$ cat src/rtl/arith_pkg.sv
// Shared arithmetic-unit constants: operand widths, FSM encoding and the
// iteration count used by the sequential divider.
package arith_pkg;

  localparam int DIVIDEND_W = 16;
  localparam int DIVISOR_W  = 8;
  // Partial remainder carries one extra bit so the trial subtract can see
  // the bit shifted out of the divisor-width window.
  localparam int REM_W      = DIVISOR_W + 1;
  localparam int ITERATIONS = 16;
  localparam int CNT_W      = 4;

  localparam logic [CNT_W-1:0] LAST_ITER = CNT_W'(ITERATIONS - 1);

  typedef enum logic [1:0] {
    ST_IDLE = 2'b00,
    ST_CALC = 2'b01,
    ST_DONE = 2'b10
  } state_e;

endpackage

$ cat src/rtl/subtractor.sv
// Combinational trial-subtract stage: diff = a - b, borrow set when b > a.
module subtractor
  import arith_pkg::*;
(
  input  logic [REM_W-1:0] a,
  input  logic [REM_W-1:0] b,
  output logic [REM_W-1:0] diff,
  output logic             borrow
);

  // One extra bit on the left catches the borrow out of the subtraction.
  assign {borrow, diff} = {1'b0, a} - {1'b0, b};

endmodule

$ cat src/rtl/divider.sv
// Sequential 16-by-8 unsigned restoring divider, one quotient bit per clock.
// The dividend register doubles as the quotient register: each iteration
// shifts one dividend bit out of the top and one quotient bit in at the
// bottom. Q and R are only written when a result is complete.
module divider
  import arith_pkg::*;
(
  input  logic                  Clk,
  input  logic                  Rst,
  input  logic                  Start,
  input  logic [DIVIDEND_W-1:0] X,
  input  logic [DIVISOR_W-1:0]  Y,
  output logic [DIVIDEND_W-1:0] Q,
  output logic [DIVISOR_W-1:0]  R,
  output logic                  Busy,
  output logic                  Done,
  output logic                  DivZero
);

  state_e                state_q,   state_d;
  logic [DIVIDEND_W-1:0] dvd_q,     dvd_d;
  logic [DIVISOR_W-1:0]  dvs_q,     dvs_d;
  logic [REM_W-1:0]      rem_q,     rem_d;
  logic [CNT_W-1:0]      cnt_q,     cnt_d;
  logic [DIVIDEND_W-1:0] q_q,       q_d;
  logic [DIVISOR_W-1:0]  r_q,       r_d;
  logic                  done_q,    done_d;
  logic                  divzero_q, divzero_d;

  logic [REM_W-1:0]      trial;
  logic [REM_W-1:0]      diff;
  logic                  borrow;
  logic                  qbit;
  logic [DIVIDEND_W-1:0] dvd_shifted;

  // Bring down the next dividend bit next to the partial remainder.
  assign trial = {rem_q[DIVISOR_W-1:0], dvd_q[DIVIDEND_W-1]};

  subtractor u_subtractor (
    .a      (trial),
    .b      ({1'b0, dvs_q}),
    .diff   (diff),
    .borrow (borrow)
  );

  assign qbit        = ~borrow;
  assign dvd_shifted = {dvd_q[DIVIDEND_W-2:0], qbit};

  // Next-state, datapath iteration and result capture.
  always_comb begin
    // NOTE: every signal gets a hold/default value first so no path through
    // the case statement leaves one unassigned (that would infer a latch).
    state_d   = state_q;
    dvd_d     = dvd_q;
    dvs_d     = dvs_q;
    rem_d     = rem_q;
    cnt_d     = cnt_q;
    q_d       = q_q;
    r_d       = r_q;
    done_d    = 1'b0;
    divzero_d = divzero_q;

    case (state_q)
      ST_CALC: begin
        // Restore on borrow by keeping the trial value unchanged.
        rem_d = borrow ? trial : diff;
        dvd_d = dvd_shifted;
        cnt_d = cnt_q + 1'b1;
        if (cnt_q == LAST_ITER) begin
          q_d     = dvd_shifted;
          r_d     = rem_d[DIVISOR_W-1:0];
          done_d  = 1'b1;
          state_d = ST_DONE;
        end
      end

      ST_DONE: begin
        state_d = ST_IDLE;
      end

      // IDLE, and the unused 2'b11 code which behaves as IDLE.
      default: begin
        state_d = ST_IDLE;
        if (Start) begin
          if (Y != '0) begin
            dvd_d     = X;
            dvs_d     = Y;
            rem_d     = '0;
            cnt_d     = '0;
            divzero_d = 1'b0;
            state_d   = ST_CALC;
          end else begin
            q_d       = '1;
            r_d       = '1;
            divzero_d = 1'b1;
            done_d    = 1'b1;
            state_d   = ST_DONE;
          end
        end
      end
    endcase
  end

  // State and datapath registers with asynchronous clear.
  always_ff @(posedge Clk or negedge Rst) begin
    // NOTE: sequential state uses non-blocking assignments so every register
    // samples the pre-edge values; all registers, including the internal
    // shift registers, are cleared so an aborted division leaves no residue.
    if (!Rst) begin
      state_q   <= ST_IDLE;
      dvd_q     <= '0;
      dvs_q     <= '0;
      rem_q     <= '0;
      cnt_q     <= '0;
      q_q       <= '0;
      r_q       <= '0;
      done_q    <= 1'b0;
      divzero_q <= 1'b0;
    end else begin
      state_q   <= state_d;
      dvd_q     <= dvd_d;
      dvs_q     <= dvs_d;
      rem_q     <= rem_d;
      cnt_q     <= cnt_d;
      q_q       <= q_d;
      r_q       <= r_d;
      done_q    <= done_d;
      divzero_q <= divzero_d;
    end
  end

  assign Q       = q_q;
  assign R       = r_q;
  assign Done    = done_q;
  assign DivZero = divzero_q;
  assign Busy    = (state_q == ST_CALC) || (state_q == ST_DONE);

endmodule

$ cat config.mk
export PLATFORM = ihp-sg13g2
export DESIGN_NAME = divider
export DESIGN_NICKNAME = d
export VERILOG_FILES = /design/src/rtl/arith_pkg.sv /design/src/rtl/subtractor.sv /design/src/rtl/divider.sv
export SDC_FILE = /design/constraint.sdc
export NUM_CORES = 1
export LEC_CHECK = 0
export BUFFER_PORTS_ARGS = -buffer_cell sg13g2_buf_2
export CAP_MARGIN = 20
export CORE_MARGIN = 17
export CORE_UTILIZATION = 43
export CTS_CLUSTER_DIAMETER = 40
export CTS_CLUSTER_SIZE = 5
export DETAILED_ROUTE_END_ITERATION = 10
export GPL_TIMING_DRIVEN = 0
export PLACE_DENSITY_LB_ADDON = 0.08
export SLEW_MARGIN = 10
export SYNTH_ARGS = -nofsm -noshare
export SYNTH_HDL_FRONTEND = slang
export SYNTH_SLANG_ARGS = --single-unit
$ cat constraint.sdc
create_clock -name Clk -period 2.1 [get_ports Clk]
set_input_delay 0.105 -clock Clk [delete_from_list [all_inputs] [get_ports Clk]]
set_output_delay 0.105 -clock Clk [all_outputs]
set_load 0.02 [all_outputs]
==> reports/metrics.cfg, run 1 <==
[routing]
wl_metal4_um = 236
detail_route.first_pass.iterations = 4
wl_per_cell_um = 25.4
route.detailed.drc = 0
first_iter_violations = 102
final_antenna_net_count = 0
wl_um = 12000
topRoutingLayerUsed = Metal4
vias_per_cell = 5.99
num_vias = 2832
wl_metal3_um = 5550
wl_metal2_um = 6250

[grt]
grt_max_degree = 17
grt-ovfl-total = 0
grt_pass1_vias = 2973
antenna_found_initial = 0
track_usage = 0.0771
grt_pass1_wl_um = 19200

[die]
rows = 30
start_util = 0.443
num_tap_cells = 0
core_um2 = 13200
die_width_um = 151
pin_count = 54
die_area_um2 = 22700
die_h_um = 151

[setup_path]
worstPathRequired_ns = 2.30
critPathKind = flop to flop
start_kind = flop
cp_max_fo = 8
worstPathArrival_ns = 1.89
endpoint_kind = flop

[timing]
fin_crit_sh = 0.804
hold_viol = 0
slew_viol_final = 0
drv_fanout = 1
hold_slack_ns = 0.0305
tightest_slew_ns = 0.410
setup-tns-final_ns = 0
finClkSkew_ns = 0.00320
setup_ws_ns = 0.412
period_needed_ns = 1.69
setup_viol = 0
fmax_mhz = 593
rsz0062_at_grt = false
max-slew-margin-rel = 0.837

[final_layout]
antenna_cells = 0
areaGrowthSynthToFinish_pct = 20.7
multiInputGateArea_um2 = 2290
drive_gt1_frac = 0.167
fin_cells = 473
layout.nets = 502
final_area_um2 = 7050
final_core_utilization = 0.535
seqCellArea_um2 = 3140
n_fill_cell = 769

[min_path]
hold_class = primary input to flop

[synthesis]
synth_cells = 369
synth_compound_area_frac = 0.171
synth_area_um2 = 5840
synth.avg_cell_area_um2 = 15.8
ys_seq_area_frac = 0.537
synth_nets = 396
synth_comb_area_leader = simple AND/OR/NAND/NOR gates
synthMuxAreaShare = 0.0186
ys_types = 29
yosys_warnings = 1
synthSimpleGateAreaFrac = 0.175
synth-seq-cells = 64
synth-xor-area-share = 0.0273

[outcome]
violations = max-fanout violations
status = complete, but fails checks

[placement]
dpl.cell_count = 446
place_hpwl_um = 9100
port-buffer-count = 53
post_dp_cell_area_um2 = 6500
place_ws_ns = 0.418
gp_congestion = 0.493

[clock_tree]
numCtsBuffers = 17
root_buffer = buf_4
cts_tree = done
htreeDepth = 4
clk_latency_ns = 0.33
cts.sinks = 64
path_clk_slew_ns = 0.03
clock_path_buffers = 2
post_cts_resized = 0

[power_and_ir_drop]
power_mw = 5.32
power_density_nw_per_um2 = 754
p_leak_nw = 418
max-vdd-ir-drop_mv = 8.51

[run]
drv_cap = 0

==> worst max-delay path, cell delays in order, from the launching register on <==
cell and delay [ns]:
dfrbpq_1 0.24, nand4_1 0.37, nor2_1 0.45, buf_1 0.20, buf_1 0.20, a22oi_1 0.10
==> worst paths after layout <==
check	depth (start not counted)	endpoint	slack, ns	start
max reg2reg	5	Q[12]	0.41	cnt_q[0]
max	5	Q[12]	0.41	cnt_q[0]
min reg2reg	2	Q[3]	0.29	Q[3]
min in group asynchronous	2	dvd_q[14]	0.17	Rst
max in group asynchronous	4	cnt_q[2]	1.47	Rst
min	5	dvd_q[3]	0.03	X[3]
==> per-layer routing <==
layer   vias to the layer above  GRT usage
Metal5                        -          0
Metal4                        0    0.00102
Metal3                       49      0.131
Metal2                     1281      0.181
Metal1                     1502          -
==> cell usage after synthesis (all sizes together) <==
cell type   n  share of area
nand3       7          0.011
nor2       27          0.034
and2        5         0.0078
or2         3         0.0047
nand2      36          0.045
mux2        6          0.019
nand4       1         0.0019
a22oi      26          0.048
nand2b      6          0.010
dfrbpq     64           0.54
a221oi      3         0.0075
nand3b      2         0.0043
inv        52          0.048
xor2        2         0.0050
a21oi      28          0.046
buf        17          0.023
or3         1         0.0025
nor2b      10          0.016
xnor2       9          0.022
and3        1         0.0022
o21ai      40          0.062
nor4        7          0.017
nor3       13          0.020
a21o        3         0.0065
==> area by class of cell <==
type,instances,share of cell area
plain buffers,17,0.0188
clock buffers,17,0.0556
inverters,52,0.0401
multi-input cells,236,0.325
flip-flops and latches,64,0.445
repair buffers,87,0.116
==> flip-flops by register name (all words and copies together) (netlist names) <==
register / flops
Q: 16
state_q: 2
R: 8
dvs_q: 8
rem_q: 8
DivZero: 1
Done: 1
dvd_q: 16
cnt_q: 4
==> kinds of logic (layout without fill, tap and decap cells) <==
kind of cell,count (synthesis),in the layout
compound gates,100,100
xor+xnor,11,11
mux,6,6
buf+inv,69,173
flops,64,64
simple gates,119,119
==> power by group <==
group	switching, mW	internal, mW	total, mW
clock network	0.335	0.572	0.908
registers	0.232	2.39	2.62
logic	1.03	0.758	1.79
==> placed cells by master (no fill, tap or decap), types with 6 or more instances in the layout <==
cell and count:
buf_2 54, nand3_1 7, mux2_1 6, o21ai_1 40, buf_8 16, nor2b_1 10, nor2_1 27, buf_1 39
dfrbpq_1 64, xnor2_1 9, inv_1 52, a21oi_1 25, dlygate4sd3_1 10, nor3_1 13, nand2_1 36, a22oi_1 26
==> timing repair <==
item	CTS	global route
setup buffers	0	0
hold endpoints to repair	9	0
setup endpoints to repair	0	0
hold buffers	10	0
(Power assumes the default switching activity.)
==> run 2, diff against run 1 <==
==> constraint.sdc (replaced) <==
create_clock -name Clk -period 1.72 [get_ports Clk]
set_input_delay 0.086 -clock Clk [delete_from_list [all_inputs] [get_ports Clk]]
set_output_delay 0.086 -clock Clk [all_outputs]
set_load 0.02 [all_outputs]
==> reports/metrics.cfg, run 2 (synthesis results as in run 1) <==
[setup_path]
cp_max_fo = 8  ; unchanged
r2r_slack_ns = 0.19  ; -0.22 ns
start_kind = primary input
worstReg2RegStart = dvd_q[15]
worstPathArrival_ns = 1.77  ; -0.12 ns
crit_top_cell = buf_2
crit_path_cell_trace = dlygate4sd3_1 > buf_2 > nor4_1 > and2_1 > buf_1 > nand3_1 > o21ai_1 > a22oi_1 > buf_2 > buf_1 > buf_2 > a22oi_1
slowest_stage = dlygate4sd3_1
r2r-end = R[6]
max_stage_delay_ns = 0.36  ; -0.09 ns
worstRegToRegCells = 7  ; +2
cp_top_family = buffers and inverters
cp_num_buf_inv = 6  ; +4
endpoint_kind = flop
worstPathRequired_ns = 1.91  ; -0.39 ns
critPathKind = primary input to flop

[die]
pin_count = 54  ; unchanged
die_width_um = 151  ; unchanged
core_um2 = 13200  ; unchanged
die_h_um = 151  ; unchanged
start_util = 0.443  ; unchanged
num_tap_cells = 0  ; unchanged
rows = 30  ; unchanged
die_area_um2 = 22700  ; unchanged

[grt]
track_usage = 0.0778  ; +0.000670
grt-ovfl-total = 0  ; unchanged
grt_pass1_vias = 3001  ; +0.94%
grt_pass1_wl_um = 19400  ; +0.90%
antenna_found_initial = 0  ; unchanged
grt_max_degree = 17  ; unchanged

[routing]
final_antenna_net_count = 0  ; unchanged
first_iter_violations = 97  ; -4.9%
vias_per_cell = 5.92  ; -1.1%
wl_per_cell_um = 25.2  ; -1.0%
wl_um = 12200  ; +1.0%
num_vias = 2859  ; +0.95%
detail_route.first_pass.iterations = 4  ; unchanged
route.detailed.drc = 0  ; unchanged

[power_and_ir_drop]
power_mw = 6.50  ; +22%
p_sw_frac = 0.300  ; -0.000727
p_clk_frac = 0.171  ; about the same
power_density_nw_per_um2 = 903  ; +20%
pwr-share-comb = 0.337  ; about the same
p_leak_nw = 411  ; -1.7%
max-vdd-ir-drop_mv = 10.4  ; +22%
pwr-share-seq = 0.492  ; about the same
p_int_mw = 4.55  ; +22%
switchingPower_mw = 1.95  ; +22%

[clock_tree]
path_clk_slew_ns = 0.03  ; about the same
cts_tree = done
numCtsBuffers = 17  ; unchanged
clock_path_buffers = 2  ; unchanged
cts.sinks = 64  ; unchanged
root_buffer = buf_4
htreeDepth = 4  ; unchanged
clk_latency_ns = 0.33  ; about the same

[placement]
gp_congestion = 0.493  ; unchanged
port-buffer-count = 53  ; unchanged
post_dp_cell_area_um2 = 6500  ; unchanged
place_hpwl_um = 9100  ; unchanged

[timing]
fmax_mhz = 636
hold_viol = 0  ; unchanged
fin_crit_sh = 0.914
max-slew-margin-rel = 0.878  ; +0.0410
slew_viol_final = 0  ; unchanged
drv_fanout = 1  ; unchanged
rsz0062_at_grt = false
finClkSkew_ns = 0.00434  ; +0.00115 ns
setup-tns-final_ns = 0  ; unchanged
tightest_slew_ns = 0.307  ; -0.103 ns
period_needed_ns = 1.57
setup_viol = 0  ; unchanged

[run]
drv_cap = 0  ; unchanged

[outcome]
status = complete, but fails checks
violations = max-fanout violations

[min_path]
hold_class = primary input to flop
holdPathEnd = dvd_q[13]
whs_path_depth = 5  ; unchanged
hp-start = X[13]

[final_layout]
final_core_utilization = 0.546  ; +0.0107
n_fill_cell = 762  ; -0.91%
final_area_um2 = 7190  ; +2.0%
final_common_cell = dfrbpq_1
antenna_cells = 0  ; unchanged
areaGrowthSynthToFinish_pct = 23.1
most-common-layout-cells = dfrbpq_1, buf_2, inv_1
layout.nets = 512  ; +2.0%
drive_gt1_frac = 0.172  ; +0.00482

-- run 2: cell count changes in the layout (fill, tap and decap cells not counted), sizes merged --
cell	previous run	this run
buf	111	115
dlygate4sd3	10	16
-- run 2: how the worst max path moves through the flow --
stage / from / endpoint / slack, ns / depth (start not counted)
floorplan: dvd_q[15] / R[4] / 0.44 / 8
global placement: cnt_q[0] / Q[10] / 0.14 / 4
detailed placement: cnt_q[0] / Q[12] / 0.04 / 5
CTS: cnt_q[0] / Q[12] / 0.02 / 5
global route: Y[6] / Q[9] / 0.004 / 12
finish: Y[2] / Q[7] / 0.15 / 12
-- run 2: power groups by stage --
stage,sequential (mW),combinational (mW),clock (mW)
final,3.20,2.19,1.11
after floorplan,3.28,1.43,0
after detailed placement,3.22,2.17,0
after CTS,3.20,2.21,1.14
after global placement,3.21,2.09,0
after global routing,3.26,2.46,1.19
-- run 2: stage by stage --
step | hold WS [ns] | instances | setup slack (ns)
3_3_place_gp | 0.260 | 422 | 0.143
3_5_place_dp | 0.257 | 446 | 0.0376
6_report | 0.0166 | 483 | 0.147
2_1_floorplan | 0.182 | 369 | 0.440
4_1_cts | 0.0000684 | 479 | 0.0173
5_1_grt | 0.00413 | 483 | 0.00373
-- run 2: what timing repair did --
| item | CTS | global route |
|---|---|---|
| hold buffers | 16 | 0 |
| endpoints found under the hold margin | 15 | 0 |
| endpoints found under the setup margin | 0 | 20 |
| gates resized for setup | 0 | 3 |
| setup buffers | 0 | 4 |
-- run 2: metal layers --
metal,wire length (µm),track usage,vias to the layer above
Metal3,5550,0.132,43
Metal1,-,-,1520
Metal5,0,0,-
Metal2,6370,0.184,1296
Metal4,241,0.00102,0
-- run 2: final cells by class --
class / count / area, µm² / area share
buffer: 17 / 132 / 0.0184
multi-input combinational: 236 / 2290 / 0.319
inverter: 52 / 283 / 0.0394
sequential: 64 / 3140 / 0.436
timing repair buffer: 97 / 956 / 0.133
clock buffer: 17 / 392 / 0.0545
-- run 2: worst min-delay path, delay by kind of cell --
kind / cells / cell delay [ns]
AOI/OAI and AO/OA: 2 / 0.07
buffers and inverters: 1 / 0.06
and+or+nand+nor: 2 / 0.09
==> run 3, diff against run 2 <==
--- a/config.mk
+++ b/config.mk
@@ -12,7 +12,7 @@
 export CTS_CLUSTER_DIAMETER = 40
 export CTS_CLUSTER_SIZE = 5
 export DETAILED_ROUTE_END_ITERATION = 10
-export GPL_TIMING_DRIVEN = 0
+export GPL_TIMING_DRIVEN = 1
 export PLACE_DENSITY_LB_ADDON = 0.08
 export SLEW_MARGIN = 10
 export SYNTH_ARGS = -nofsm -noshare
==> reports/metrics.cfg, run 3 (synthesis results as in run 1) <==
[routing]
wl_per_cell_um = 23.2  ; -7.7%
wl_metal4_um = 192  ; -20%
wl_um = 10900  ; -10%
num_vias = 2766  ; -3.3%
first_iter_violations = 133  ; +37%
route.detailed.drc = 0  ; unchanged
final_antenna_net_count = 0  ; unchanged
vias_per_cell = 5.87  ; -0.79%
detail_route.first_pass.iterations = 4  ; unchanged
topRoutingLayerUsed = Metal4
wl_metal3_um = 4890  ; -12%
wl_metal2_um = 5870  ; -7.9%

[timing]
setup_ws_ns = 0.169  ; +0.0221 ns
fmax_mhz = 645  ; +1.4%
fin_crit_sh = 0.902  ; -0.0129
setup-tns-final_ns = 0  ; unchanged
finClkSkew_ns = 0.00425  ; -0.0000903 ns
rsz0062_at_grt = false
max-slew-margin-rel = 0.813  ; -0.0650
drv_fanout = 1  ; unchanged
hold_viol = 0  ; unchanged
tightest_slew_ns = 0.470  ; +0.163 ns
period_needed_ns = 1.55  ; -0.0221 ns
slew_viol_final = 0  ; unchanged
setup_viol = 0  ; unchanged

[final_layout]
drive_gt1_frac = 0.172  ; about the same
final_core_utilization = 0.536  ; -0.00992
final_area_um2 = 7060  ; -1.8%
antenna_cells = 0  ; unchanged
areaGrowthSynthToFinish_pct = 20.9
final_common_cell = dfrbpq_1
layout.nets = 500  ; -2.3%
fin_cells = 471  ; -2.5%
most-common-layout-cells = dfrbpq_1, buf_2, inv_1

[clock_tree]
hold_buffers = 12  ; -4
htreeDepth = 4  ; unchanged
cts.sinks = 64  ; unchanged
path_clk_slew_ns = 0.03  ; about the same
root_buffer = buf_4
clock_path_buffers = 2  ; unchanged
cts_tree = done
numCtsBuffers = 17  ; unchanged
post_cts_resized = 0  ; unchanged
post-cts-setup-buffers = 0  ; unchanged
clk_latency_ns = 0.33  ; about the same

[placement]
gp_congestion = 0.493  ; about the same
place_hpwl_um = 8350  ; -8.2%
port-buffer-count = 53  ; unchanged
place_ws_ns = 0.230  ; +0.193 ns
dpl.cell_count = 441  ; -1.1%
post_dp_cell_area_um2 = 6460  ; -0.59%

[outcome]
status = complete, but fails checks
violations = max-fanout violations

[setup_path]
cp_max_fo = 8  ; unchanged
worstRegToRegCells = 7  ; unchanged
r2r-end = R[4]
worstPathRequired_ns = 1.91  ; about the same
worstReg2RegStart = dvd_q[15]
endpoint_kind = flop
start_kind = primary input
critPathKind = primary input to flop
worstPathArrival_ns = 1.74  ; -0.03 ns
r2r_slack_ns = 0.23  ; +0.04 ns

[grt]
grt_pass1_wl_um = 18100  ; -6.7%
grt-ovfl-total = 0  ; unchanged
grt_max_degree = 17  ; unchanged
antenna_found_initial = 0  ; unchanged
grt_pass1_vias = 2967  ; -1.1%
track_usage = 0.0712  ; -0.00657

[min_path]
hp-start = X[5]
hold_class = primary input to flop
whs_path_depth = 5  ; unchanged
holdPathEnd = dvd_q[5]

[die]
num_tap_cells = 0  ; unchanged
die_width_um = 151  ; unchanged
core_um2 = 13200  ; unchanged
start_util = 0.443  ; unchanged
rows = 30  ; unchanged
pin_count = 54  ; unchanged
die_h_um = 151  ; unchanged
die_area_um2 = 22700  ; unchanged

[power_and_ir_drop]
power_density_nw_per_um2 = 909  ; +0.59%
p_leak_nw = 418  ; +1.7%
max-vdd-ir-drop_mv = 11.2  ; +7.6%

[run]
drv_cap = 0  ; unchanged

-- run 3: cell count changes in the layout (fill, tap and decap cells not counted) --
cell / delta
buf_4: -2
dlygate4sd3_1: -3
buf_2: +1
nor2_2: -1
nor2_1: +1
buf_1: -8
-- run 3: stage by stage --
stage,power [mW],hold slack (ns)
after floorplan,4.71,0.182
after CTS,6.46,0.0000918
after global routing,6.85,0.000227
final,6.42,0.0125
after detailed placement,5.32,0.257
after global placement,5.29,0.260
-- run 3: worst max-delay path by stage --
stage               cells after the start   end  startpoint
finish                                  9  Q[8]        Y[2]
global route                            9  Q[4]        Y[6]
CTS                                     9  Q[8]        Y[2]
detailed placement                      5  Q[7]    cnt_q[0]
global placement                        5  Q[8]    cnt_q[0]
floorplan                               8  R[4]   dvd_q[15]
-- run 3: area by class of cell --
type | instances | area, µm²
Multi-Input combinational cell | 236 | 2290
Timing Repair Buffer | 102 | 962
Clock buffer | 17 | 392
Fill cell | 772 | 6110
Inverter | 52 | 283
Sequential cell | 64 | 3140
-- run 3: metal layers --
layer | vias to the layer above | track usage
Metal5 | - | 0
Metal4 | 0 | 0
Metal3 | 33 | 0.115
Metal2 | 1239 | 0.177
Metal1 | 1494 | -
-- run 3: critical path, cell delays in order --
cell,delay (ns)
dlygate4sd3_1,0.36
buf_2,0.08
nor4_1,0.19
and2_1,0.19
nand3_1,0.10
o21ai_1,0.06
a22oi_1,0.31
buf_1,0.24
a22oi_1,0.12
-- run 3: power breakdown --
group / internal [mW] / switching (mW)
clock: 0.699 / 0.403
sequential: 2.91 / 0.281
combinational: 0.900 / 1.22
